**config.mk**
```make
export PLATFORM = asap7
export DESIGN_NAME = systolic_feeder
export DESIGN_NICKNAME = d
export VERILOG_FILES = /design/src/rtl/systolic_feeder.sv
export SDC_FILE = /design/constraint.sdc
export NUM_CORES = 1
export LEC_CHECK = 0
export BUFFER_PORTS_ARGS = -buffer_cell BUFx2_ASAP7_75t_R
export CAP_MARGIN = 20
export CELL_PAD_IN_SITES_DETAIL_PLACEMENT = 1
export CELL_PAD_IN_SITES_GLOBAL_PLACEMENT = 1
export CORE_ASPECT_RATIO = 0.7
export CORE_MARGIN = 1
export CORE_UTILIZATION = 45
export CORNER = TC
export DETAILED_ROUTE_END_ITERATION = 8
export PLACE_DENSITY_LB_ADDON = 0.1
export SLEW_MARGIN = 20
export SYNTH_ARGS = -nofsm -noshare
export SYNTH_HDL_FRONTEND = slang
export SYNTH_SLANG_ARGS = --single-unit
export TNS_END_PERCENT = 20
```
**constraint.sdc**
```tcl
# times in ps, capacitances in fF
create_clock -name clk -period 280 [get_ports clk]
set_clock_uncertainty 20 [all_clocks]
set_input_delay 84 -clock clk [delete_from_list [all_inputs] [get_ports clk]]
set_output_delay 84 -clock clk [all_outputs]
set_load 1 [all_outputs]
```
**src/rtl/systolic_feeder.sv**
```systemverilog
// Feeder for a 4x4 output-stationary MAC array: holds A/B, streams skewed operands.
// Optional FEEDER_JOB_CNT_EN adds a 16-bit completed-job counter output.
module systolic_feeder #(
    parameter int DATA_WIDTH = 8,
    parameter int N          = 4
) (
    input  logic                  clk,
    input  logic                  rst,
    input  logic                  load_valid,
    output logic                  load_ready,
    input  logic                  load_sel,
    input  logic [1:0]            load_row,
    input  logic [DATA_WIDTH*N-1:0] load_data,
    input  logic                  start,
    output logic                  busy,
    output logic                  done,
    output logic                  arr_clr,
    output logic                  we,
    output logic [DATA_WIDTH*N-1:0] a_out,
`ifdef FEEDER_JOB_CNT_EN
    output logic [DATA_WIDTH*N-1:0] b_out,
    output logic [15:0]           job_cnt
`else
    output logic [DATA_WIDTH*N-1:0] b_out
`endif
);

    localparam int SKEW_CYCLES = 3 * N - 2;
    localparam int T_W         = $clog2(SKEW_CYCLES);
    localparam logic [T_W-1:0] T_LAST = T_W'(SKEW_CYCLES - 1);

    typedef enum logic [2:0] {
        S_IDLE,
        S_CLEAR,
        S_STREAM,
        S_FLUSH,
        S_DONE
    } state_e;

    typedef logic [N-1:0][N-1:0][DATA_WIDTH-1:0] mat_t;

    state_e                  state_q, state_d;
    logic [T_W-1:0]          t_q, t_d;
    mat_t                    a_q, a_d, b_q, b_d;
    logic                    done_q, done_d;
    logic                    arr_clr_q, arr_clr_d;
    logic                    we_q, we_d;
    logic [DATA_WIDTH*N-1:0] a_out_q, a_out_d;
    logic [DATA_WIDTH*N-1:0] b_out_q, b_out_d;

    // NOTE: every signal driven here gets a default first, so no path leaves it unassigned and no latch is inferred.
    always_comb begin
        state_d = state_q;
        t_d     = t_q;
        a_d     = a_q;
        b_d     = b_q;

        if (load_valid && state_q == S_IDLE) begin
            if (load_sel) b_d[load_row] = load_data;
            else          a_d[load_row] = load_data;
        end

        case (state_q)
            S_IDLE:   if (start) state_d = S_CLEAR;
            S_CLEAR: begin
                state_d = S_STREAM;
                t_d     = '0;
            end
            S_STREAM: begin
                if (t_q == T_LAST) state_d = S_FLUSH;
                else               t_d     = t_q + 1'b1;
            end
            S_FLUSH:  state_d = S_DONE;
            S_DONE:   state_d = S_IDLE;
            default:  state_d = S_IDLE;
        endcase
    end

    // Outputs are decoded from the next state so they appear registered, aligned with the state they describe.
    always_comb begin
        done_d    = (state_d == S_DONE);
        arr_clr_d = (state_d == S_CLEAR);
        we_d      = (state_d == S_STREAM);
        a_out_d   = '0;
        b_out_d   = '0;
        if (state_d == S_STREAM) begin
            for (int lane = 0; lane < N; lane++) begin
                for (int kk = 0; kk < N; kk++) begin
                    if (t_d == T_W'(lane + kk)) begin
                        a_out_d[lane*DATA_WIDTH +: DATA_WIDTH] = a_q[lane][kk];
                        b_out_d[lane*DATA_WIDTH +: DATA_WIDTH] = b_q[kk][lane];
                    end
                end
            end
        end
    end

    // NOTE: sequential state uses non-blocking assignments so all flops update from pre-edge values.
    // NOTE: the operand storage is reset as well, because a job launched after reset must stream zeros.
    always_ff @(posedge clk) begin
        if (rst) begin
            state_q   <= S_IDLE;
            t_q       <= '0;
            a_q       <= '0;
            b_q       <= '0;
            done_q    <= 1'b0;
            arr_clr_q <= 1'b0;
            we_q      <= 1'b0;
            a_out_q   <= '0;
            b_out_q   <= '0;
        end else begin
            state_q   <= state_d;
            t_q       <= t_d;
            a_q       <= a_d;
            b_q       <= b_d;
            done_q    <= done_d;
            arr_clr_q <= arr_clr_d;
            we_q      <= we_d;
            a_out_q   <= a_out_d;
            b_out_q   <= b_out_d;
        end
    end

`ifdef FEEDER_JOB_CNT_EN
    logic [15:0] job_cnt_q, job_cnt_d;

    always_comb begin
        job_cnt_d = job_cnt_q;
        if (state_q == S_DONE) job_cnt_d = job_cnt_q + 16'd1;
    end

    always_ff @(posedge clk) begin
        if (rst) job_cnt_q <= '0;
        else     job_cnt_q <= job_cnt_d;
    end

    assign job_cnt = job_cnt_q;
`endif

    assign load_ready = (state_q == S_IDLE);
    assign busy       = (state_q != S_IDLE);
    assign done       = done_q;
    assign arr_clr    = arr_clr_q;
    assign we         = we_q;
    assign a_out      = a_out_q;
    assign b_out      = b_out_q;

endmodule
```
After elaboration in Yosys (flattened, before gate mapping)
Cells that the tools add are included.
Widths: inputs -> output; s select.

cells by class
  add/sub/neg operators = 1
  bitwise gates (word level) = 2
  magnitude comparators = 2
  reduce and logical (&&, ||, !) cells = 8
  eq/ne operators = 13
  mux-type cells = 41

operators with widths
  cell                 number
  $bwmux 128           2
  $mux 8               32
  $demux 32 s2         1
  $mux 32              1
  $eq 4x3->1 const B   3
  $pmux 3 s4           1
  $eq 3x2->1 const B   3
  $eq 4x2->1 const B   2
  $pmux 4 s2           1
  $eq 3x1->1 const B   2
  $mux 3               2
  $add 4x1->4 const B  1
  $eq 4x1->1 const B   1
  $eq 4x4->1 const B   1
  $logic_not 4->1      1
  $mux 4               1
  $reduce_and 2->1     2
  $eq 3x3->1 const B   1
  $logic_not 3->1      1
  $lt 2x3->1 const B   1
  $reduce_bool 3->1    1
  $ge 2x1->1 const B   1
  $logic_and 1x1->1    2
  $not 1->1            2
  $reduce_or 2->1      1

storage, ports and cells
  logic and storage cells = 106
  register bits after elaboration = 330

Logic depth before layout (Yosys ltp)
Gate-level depths: netlist of run 1.

  word-level depth = 8
  mapped depth = 9
  depth with buffers taken out = 5

Worst setup path after synthesis of run 1
OpenSTA, ideal clock, no wires.

  kind = input-to-reg
  from = input port load_valid
  to = register a_q[55] (netlist name)
  data arrival time = 259.2 ps
  stages = 7
  data required time = 239.9 ps
  library setup time = 20.1 ps
  path buffers = 2
  slack = -19.3 ps
  path through = AND4x2 -> NAND2x1 -> OR3x1 -> BUFx6f -> BUFx4f -> NAND2x1 -> OA211x2

between the ends
  longest elaborated chain between the ends = 2

RTL lines
  item                        RTL line  source
  from (decl)                 9         input logic load_valid,
  $logic_and 1x1->1           58        if (load_valid && state_q == S_IDLE) begin
  $reduce_and 2->1 (no line)  --
  to (signal assigned)        104       a_q <= '0;
  to (signal assigned)        114       a_q <= a_d;
  to (decl)                   44        mat_t a_q, a_d, b_q, b_d;

Every way passes these cells.
A chain may end at the register's enable or synchronous reset.

Worst setup path in the final report of run 1
  from = register state_q[1]
  to = register b_out_q[13], in the netlist b_out[13]

between the ends
  longest elaborated chain between the ends = 7
  elaborated cells on any way between the ends = 19
  those cells by class = eq/ne (8); mux (8); bitwise (1); reduce/logical (2)

RTL lines
  item                                             RTL line  source
  from (decl)                                      42        state_e state_q, state_d;
  from (signal assigned)                           112       state_q <= state_d;
  $eq 3x2->1 / $eq 3x1->1 (equally long branches)  63        case (state_q)
  $pmux 4 s2                                       63
  $eq 4x1->1                                       89        if (t_d == T_W'(lane + kk)) begin
  $mux 8 (4 in series)                             89
  to (signal assigned)                             120       b_out_q <= b_out_d;
  to (decl)                                        49        logic [DATA_WIDTH*N-1:0] b_out_q, b_out_d;

Several ways; a longest one is shown, not always the timed one.

==> reports/metrics.yaml, run 1 <==
outcome: "finished, violations left"
violations: "setup timing"
final_nets: 1468
critical_path_class: "reg2reg"
worst_slew_pin_slew_ps: 98.31
yosysUniqueCellTypes: 27
fp.dieH_um: 19.42
min_path_type: "in2reg"
dp.final_hpwl_um: 3099
htree_levels: 1
placed_cell_area_um2: 205.4
cts.clk_slew.worst_paths_ps: 17
critPathArrivalTime_ps: 400
synth_top_cell_area_share: 0.4919
drc_errors: 0
totalWireLength_um: 5029
final_area_um2: 222.2
regToRegSetupSlack_ps: -74
syn2layout_area_growth_pct: 13.93
vias: 13450
core_um2: 429.2
worst_slack_ps: -74.20
fmax_mhz: 2823
final_core_util: 0.5177
route.antenna.remaining_nets: 0
cpMostUsedCell: "BUFx6f"
clock_latency_ps: 88
grt_overflow: 0
hp-start: "start"
grt_pass1_wl_um: 7245
io_buffers: 107
ys_ff_latch: 329
hold_violations: 0
grt_pass1_vias: 11870
fp.dieW_um: 26.88
synth_nets: 1333
setup_viol: 326
die_area_um2: 522.0
clock-sinks: 329
ys_top_cells_by_area: "DFFHQNx1 (49%), OA211x2 (15%), NAND2x1 (12%)"
slowest_delay_ps: 54
cts_buffer_depth: 3
min_to: "arr_clr"
leakage_nw: 236.3
yosysTopAreaCell: "DFFHQNx1"
via_per_inst: 8.573
grt_usage: 0.1109
cts_tree: "built"
slew_violations: 0
maxCapViolations: 0
io_pins: 108
drtIter0Drc: 323
worstHoldPathCells: 3
nFillCells: 2572
fin_crit_sh: 1.265
endpoint_kind: "flop"
yosysSeqAreaShare: 0.4919
path_cells: "BUFx3, BUFx3, BUFx6f, XOR2x2, NAND2x2, BUFx6f, AOI22x1, BUFx6f, BUFx12f, OA222x2, AOI21x1"
crit_fanout: 6
finalCriticalPeriod_ps: 354.2
place.gp.congestion: 0.5509
netlist_instances: 1294
peakVddDrop_mv: 5.106
drive_gt1_frac: 0.4879
avgRoutedWirePerCell_um: 3.205
synth_warnings: 1
worst_r2r_endpoint: "b_out[13]"
p_per_area_nw_per_um2: 12570
syn_area_um2: 195.0
relSlewSlack: 0.6928
postSynthAreaPerCell_um2: 0.1507
r2r-start: "state_q[1]"
rsz0062_at_grt: "true"
first_pass_iters: 3
row_count: 64
grt_start_max_net_pins: 71
cts_root_buf: "BUFx8"
start_kind: "flop"
n_antenna_cell: 0
cts_buffers: 18
start_util: 0.4544
r2r_cells: 11
required_ps: 325
critPathSlowestCell: "DFFHQNx1"
==> what timing repair did <==
action | CTS | global route
hold buffers | 1 | 0
endpoints found under the setup margin | 322 | 355
setup buffers | 14 | 6
resized for setup | 84 | 57
hold endpoints to repair | 1 | 0
pin swaps | 22 | 45
cloned | 15 | 5
==> power by group <==
group | switching [mW] | internal (mW) | leakage, nW | total (mW)
logic | 0.155 | 0.145 | 153 | 0.301
registers | 0.0291 | 1.45 | 72.5 | 1.48
clock network | 0.488 | 0.521 | 11.0 | 1.01
==> metrics by stage <==
step / setup TNS (ps) / instances / setup WS [ps] / hold slack [ps] / total power, mW
final: -11427 / 1569 / -74.20 / 10.35 / 2.794
after global routing: -13859 / 1569 / -84.33 / 6.806 / 2.848
after CTS: -5368 / 1558 / -76.55 / 6.411 / 2.791
after detailed placement: -13036 / 1496 / -54.31 / 51.50 / 1.793
after global placement: -12964 / 1496 / -54.06 / 51.24 / 1.791
after floorplan: -3082 / 1294 / -13.61 / 49.73 / 1.731
==> cell usage in the layout (no fill, tap or decap), types with 2 or more instances in the layout <==
cell,Yosys,routed
OA211x2,256,256
BUFx4f,8,4
OR3x2,0,5
OA222x2,64,64
INVx1,79,76
BUFx8,0,3
INVx5,0,2
NAND2x2,2,29
BUFx3,34,80
AO21x1,6,6
AND2x2,4,4
AOI22x1,5,5
INVx3,0,4
BUFx16f,0,19
OA21x2,3,3
OR3x1,9,4
DFFHQNx1,329,328
BUFx6f,30,54
NOR2x1,3,3
BUFx2,44,77
NAND2x1,261,234
AOI21x1,67,67
BUFx12f,5,12
AND2x4,2,2
OR4x1,3,3
AND4x1,7,7
AND3x1,4,3
BUFx10,0,14
OR2x2,65,65
==> kinds of logic (layout without fill, tap and decap cells) <==
group | after synthesis | count (layout) | share of synthesized area
AO/OA/AOI/OAI | 402 | 402 | 0.2593
XOR/XNOR | 1 | 1 | 0.0008223
buffers and inverters | 200 | 347 | 0.08335
flip-flops | 329 | 329 | 0.4919
AND/OR/NAND/NOR | 362 | 362 | 0.1646
==> registers in the layout (all words and copies together) (netlist names) <==
register  count
a_q         128
b_q         128
a_out        32
b_out        32
t_q           4
state_q       3
arr_clr       1
we            1
==> cell type report <==
type	instances	area [um^2]	share of cell area
sequential	329	95.95	0.4318
tap	128	3.732	0.01680
clock buffer	28	6.969	0.03136
clock inverter	4	0.3208	0.001443
timing repair buffer	236	27.05	0.1217
multi-input combinational	765	84.61	0.3807
inverter	79	3.587	0.01614
==> routing by layer <==
metal  part of all wire  GRT usage  wire [um]
M7                    0          0          0
M6                    0          0          0
M5                0.020    0.01579        103
M4                0.083    0.02183        419
M3                 0.46     0.2086       2292
M2                 0.44     0.2944       2213
==> worst max-delay path: cells and delay by family, from the launching register on <==
kind | cells | cell delay [ps]
buf+inv | 6 | 134
compound gates | 3 | 65
flops | 1 | 54
xor+xnor | 1 | 31
simple gates | 1 | 21
==> Yosys cell counts <==
cell type	count
AND4x2	1
BUFx2	44
BUFx12f	5
NOR2x1	3
AND4x1	7
XOR2x2	1
OR4x1	3
DFFHQNx1	329
OAI22x1	1
NAND2x1	261
AND5x1	1
OR2x2	65
AND2x2	4
AOI21x1	67
BUFx3	34
NAND2x2	2
INVx1	79
AND2x4	2
OA222x2	64
OA21x2	3
BUFx4f	8
OA211x2	256
AOI22x1	5
BUFx6f	30
OR3x1	9
AND3x1	4
AO21x1	6
==> how the worst max path moves through the flow <==
stage	to	slack [ps]	from	cells past startpoint
3_5_place_dp	a_q[30]	-54	load_valid	7
3_3_place_gp	a_q[30]	-54	load_valid	7
2_1_floorplan	a_q[87]	-14	load_valid	7
5_1_grt	busy	-84	state_q[1]	6
6_report	b_out[13]	-74	state_q[1]	11
4_1_cts	busy	-77	state_q[2]	6
Note: power is estimated with default switching activity, not from simulation.
==> run 2, diff against run 1 <==
CORE_ASPECT_RATIO = 1.2   (was 0.7)
SETUP_SLACK_MARGIN = 50.0   (was unset)
==> run 2 against run 1 <==
Against the previous run:
- the run still ends with setup timing unresolved
- highest routed layer unchanged
- cell count increased by 6.4%
- count of clock-buffer cells in the layout increased by 1
- design area increased by 6.0%
- die area decreased by 0.19%
- first-iteration DRC count increased by 19%
- via count increased by 4.0%
- maximum frequency increased by 1.4%
==> reports/metrics.yaml, run 2 (synthesis results as in run 1) <==
final_nets: 1529
drc_errors: 0
io_buffers: 107
dp.final_hpwl_um: 3049
p_total_mw: 2.849
clock-sinks: 329
htree_levels: 1
cts.clk_slew.worst_paths_ps: 15
critical_path_class: "reg2out"
post-place-ws_ps: -54.15
vias: 13980
grt_overflow: 0
avgRoutedWirePerCell_um: 3.288
critPathSlowestCell: "DFFHQNx1"
wl_m3_um: 2705
slew_violations: 0
start_kind: "flop"
layout_common_cells: "DFFHQNx1 (329), OA211x2 (256), NAND2x1 (210)"
switchingPower_uw: 693.2
endpoint_kind: "output port"
p_clk_frac: 0.364
cts_root_buf: "BUFx8"
p_int_mw: 2.155
combPwrFrac: 0.115
wl_m4_um: 515
grt_start_max_net_pins: 106
setup_viol: 328
route.antenna.remaining_nets: 0
drive_gt1_frac: 0.5280
outcome: "finished, violations left"
rsz0062_at_grt: "true"
place.gp.congestion: 0.5561
fp.dieH_um: 24.81
row_count: 84
finalCriticalPeriod_ps: 349.1
required_ps: 176
totalWireLength_um: 5491
worst_slew_pin_slew_ps: 153.8
violations: "setup timing"
leakage_nw: 266.3
p_per_area_nw_per_um2: 12100
cts_buffer_depth: 3
syn2layout_area_growth_pct: 20.71
final_area_um2: 235.4
reg_top3: "a_q x128, b_q x128"
fin_crit_sh: 1.247
cts_tree: "built"
n_antenna_cell: 0
io_pins: 108
nFillCells: 2623
sw_frac_of_total: 0.2434
fp.dieW_um: 21.00
layout_commonest_cell: "DFFHQNx1"
wl_m2_um: 2165
seq_power_share: 0.522
placed_cell_area_um2: 205.9
maxCapViolations: 0
ff_latch_area_um2: 95.94
min_path_type: "in2reg"
peakVddDrop_mv: 5.208
clock_latency_ps: 89
hold-worst-slack_ps: 12.04
fmax_mhz: 2864
path_cells: "BUFx3, BUFx6f, AND3x4, BUFx6f, INVx2, BUFx3"
multiInputGateArea_um2: 86.23
cts_buffers: 19
via_per_inst: 8.374
grt_pass1_vias: 12290
worst_slack_ps: -69.15
core_um2: 429.9
slowest_delay_ps: 55
start_util: 0.4537
grt_pass1_wl_um: 7496
crit_fanout: 3
relSlewSlack: 0.5193
critPathArrivalTime_ps: 245
drtIter0Drc: 384
die_area_um2: 521.0
grt_usage: 0.1172
first_pass_iters: 4
hold_violations: 0
==> run 2: critical path, delay by kind of cell, from the launching register on <==
family,cells,cell delay [ps]
and+or+nand+nor,1,23
buffers and inverters,5,80
DFF,1,55
==> run 2: through the flow <==
step                std cells  utilization  setup TNS (ps)
global route             1670       0.5477          -15635
floorplan                1294            -           -3082
finish                   1670       0.5477          -12425
global placement         1532       0.4791          -12432
CTS                      1622       0.5245          -10616
detailed placement       1532       0.4791          -12886
==> run 2: layout make-up <==
| type | count | share of cell area |
|---|---|---|
| Sequential cell | 329 | 0.4075 |
| Multi-Input combinational cell | 765 | 0.3662 |
| Timing Repair Buffer | 296 | 0.1575 |
| Clock buffer | 29 | 0.03034 |
| Tap cell | 168 | 0.02081 |
| Inverter | 79 | 0.01511 |
| Clock inverter | 4 | 0.002539 |
==> run 2: worst paths after layout <==
| kind | cells after the start | from | slack (ps) | end |
|---|---|---|---|---|
| min reg2reg | 2 | b_q[66] | 45 | b_out[2] |
| min | 3 | start | 12 | arr_clr |
| max | 6 | state_q[2] | -69 | busy |
| max reg2reg | 8 | state_q[0] | -54 | a_q[78] |
==> run 2: metal layers <==
metal  vias up  GRT usage  part of all wire
M7           -          0                 0
M6           0          0                 0
M5           0    0.01733             0.019
M4          96    0.02137             0.094
M3         853     0.2419              0.49
M2        8057     0.2884              0.39
M1        4978          -                 -
==> run 2: repair_timing <==
action	4_1_cts	5_1_grt
setup endpoints to repair	395	395
gates resized for setup	209	106
setup buffers	22	26
cloned	34	22
pin swaps	46	44
endpoints found under the hold margin	1	0
hold buffers	1	0
==> run 2: power groups by stage <==
| stage | registers, mW | clock network [mW] | logic, mW |
|---|---|---|---|
| after CTS | 1.49 | 1.04 | 0.292 |
| after global placement | 1.53 | 0 | 0.253 |
| after detailed placement | 1.53 | 0 | 0.255 |
| final | 1.49 | 1.04 | 0.327 |
| after global routing | 1.48 | 1.08 | 0.339 |
| after floorplan | 1.53 | 0 | 0.201 |
==> run 3, diff against run 2 <==
ABC_AREA = 1   (was unset)
CTS_CLUSTER_DIAMETER = 25   (was unset)
==> run 3 against run 2 <==
Against the previous run:
- the flow still finishes with violations (setup timing)
- combinational power rose by 28%
- sequential share of layout area fell by 8.9 points
- count of clock-buffer cells in the layout fell by 1
- first-iteration DRC count fell by 56%
- synthesized cell count rose by 45%
- non-clock buffer count rose by 26
- sequential cell count did not move
- worst setup slack got worse by 13 ps
- die area rose by 28%
- register-to-register slack got worse by 28 ps
- routed wire length rose by 9.3%
- via count rose by 15%
- critical endpoint is now b_out[5]
==> reports/metrics.yaml, run 3 <==
drtIter0Drc: 168
start_util: 0.4551
synthFlopType: "DFFHQNx1"
fp.dieH_um: 28.13
crit_fanout: 13
placed_cell_area_um2: 279.5
clock_latency_ps: 93
leakage_nw: 294.4
hold_violations: 0
row_count: 96
required_ps: 331
setup_viol: 334
maxCapViolations: 0
synth_top_cell_area_share: 0.3746
core_um2: 562.7
grt_start_max_net_pins: 41
slowest_delay_ps: 73
drc_errors: 0
dp.cells: 2195
path_cells: "INVx4, OAI21x1, NAND2x1, NAND2x2, AND2x4, NAND2x2, BUFx12f, BUFx6f, NOR3x1, NOR2x1, AOI21x1"
avgRoutedWirePerCell_um: 2.647
r2r-start: "state_q[2]"
hp-start: "start"
via_per_inst: 7.074
postSynthAreaPerCell_um2: 0.1368
grt_overflow: 0
layout_commonest_cell: "INVx1"
yosysTopAreaCell: "DFFHQNx1"
vias: 16040
relSlewSlack: 0.5542
ys_ff_latch: 329
dp.final_hpwl_um: 4154
cts_buffer_depth: 3
final_nets: 2105
fin_crit_sh: 1.293
min_path_type: "in2reg"
r2r_cells: 11
ys_async_sr_fraction: 0
violations: "setup timing"
cts_tree: "built"
critical_path_class: "reg2reg"
worstHoldPathCells: 3
drive_gt1_frac: 0.3492
rsz0062_at_grt: "true"
post-place-ws_ps: -83.77
synth.most_common_cell: "INVx1"
worst_r2r_endpoint: "b_out[5]"
fp.dieW_um: 23.78
ys_top_cells_by_area: "DFFHQNx1 (37%), AOI21x1 (15%), NOR3x1 (13%)"
peakVddDrop_mv: 5.423
worst_slack_ps: -81.94
route.antenna.remaining_nets: 0
worst_slew_pin_slew_ps: 142.7
grt_pass1_vias: 15430
cts_root_buf: "BUFx8"
cp_top_family: "simple AND/OR/NAND/NOR gates"
reg_top3: "a_q x128, b_q x128"
io_pins: 108
yosysSeqAreaShare: 0.3746
p_total_mw: 2.889
endpoint_kind: "flop"
first_pass_iters: 4
start_kind: "flop"
outcome: "finished, violations left"
clock-sinks: 329
cpMostUsedCell: "NAND2x2"
hold-worst-slack_ps: 7.092
synth_warnings: 1
htree_levels: 1
netlist_instances: 1872
finalCriticalPeriod_ps: 361.9
totalWireLength_um: 6004
cts.clk_slew.worst_paths_ps: 18
grt_pass1_wl_um: 8921
critPathSlowestCell: "DFFHQNx2"
synth_commonest_cells: "INVx1 (371), DFFHQNx1 (329), AOI21x1 (327)"
syn_area_um2: 256.1
syn2layout_area_growth_pct: 17.62
yosysUniqueCellTypes: 28
grt_usage: 0.1059
slew_violations: 0
path_buf_inv: 3
n_antenna_cell: 0
cts_buffers: 19
critPathArrivalTime_ps: 413
fin_cells: 2268
die_area_um2: 668.9
io_buffers: 107
final_area_um2: 301.2
place.gp.congestion: 0.5622
regToRegSetupSlack_ps: -82
p_per_area_nw_per_um2: 9592
fmax_mhz: 2763
layout_common_cells: "INVx1 (369), DFFHQNx1 (328), AOI21x1 (327)"
min_to: "arr_clr"
synth_nets: 1911
[run 3: cell types whose count changed in the layout (fill, tap and decap cells not counted), sizes merged, moves of 65 or more]
| cell | before | now |
|---|---|---|
| OA211 | 256 | 0 |
| OA21 | 3 | 256 |
| OR2 | 65 | 0 |
| AOI21 | 67 | 327 |
| INV | 82 | 376 |
| NOR3 | 0 | 256 |
| NOR2 | 3 | 138 |
| NAND2 | 263 | 16 |
[run 3: where the power goes]
part	internal (mW)	leakage [nW]	total, mW	switching (mW)
Clock	0.495	10.5	0.985	0.490
Sequential	1.45	72.5	1.49	0.0375
Combinational	0.172	211	0.417	0.245
[run 3: per-layer routing]
layer | track usage | vias up | routed length, um | part of all wire
M6 | 0 | 0 | 0 | 0
M3 | 0.2316 | 460 | 3156 | 0.53
M7 | 0 | - | 0 | 0
M2 | 0.2525 | 9232 | 2502 | 0.42
M1 | - | 6269 | - | -
M5 | 0.01271 | 0 | 85 | 0.014
M4 | 0.01371 | 83 | 260 | 0.043
[run 3: tightest hold or removal path, delay by kind of cell]
family | cells | cell delay [ps]
and+or+nand+nor | 1 | 15
buffers and inverters | 2 | 34
[run 3: how the worst max path moves through the flow]
stage | slack [ps] | startpoint | cells past startpoint | end
2_1_floorplan | -50 | state_q[2] | 11 | a_out[6]
3_3_place_gp | -80 | state_q[2] | 9 | b_out[8]
3_5_place_dp | -84 | state_q[2] | 9 | b_out[8]
4_1_cts | -73 | state_q[2] | 4 | busy
5_1_grt | -89 | state_q[2] | 11 | b_out[5]
6_report | -82 | state_q[2] | 11 | b_out[5]
[run 3: repair_timing]
action	4_1_cts	5_1_grt
setup buffers	7	15
hold buffers	1	0
endpoints found under the hold margin	1	0
setup endpoints to repair	396	396
pin swaps	39	22
gates cloned	7	12
gates resized for setup	88	70
[run 3: cell families after synthesis]
group | count (synthesis) | share of synthesized area
AND/OR/NAND/NOR | 430 | 0.2469
AO/OA/AOI/OAI | 590 | 0.2540
buffers and inverters | 522 | 0.1239
XOR/XNOR | 1 | 0.0006262
flip-flops | 329 | 0.3746
[run 3: stage by stage]
step | utilization | setup TNS [ps]
2_1_floorplan | - | -10810
3_3_place_gp | 0.4967 | -14409
3_5_place_dp | 0.4967 | -15952
4_1_cts | 0.5227 | -11756
5_1_grt | 0.5353 | -16023
6_report | 0.5353 | -14112
[run 3: layout make-up]
class                   instances  area (um^2)
multi-input cells            1021        134.6
fillers                      3632        261.4
clock buffers                  28        6.663
well taps                     192        5.599
flip-flops and latches        329        95.95
repair buffers                322        41.67
clock inverters                 3       0.2916
inverters                     373        16.43
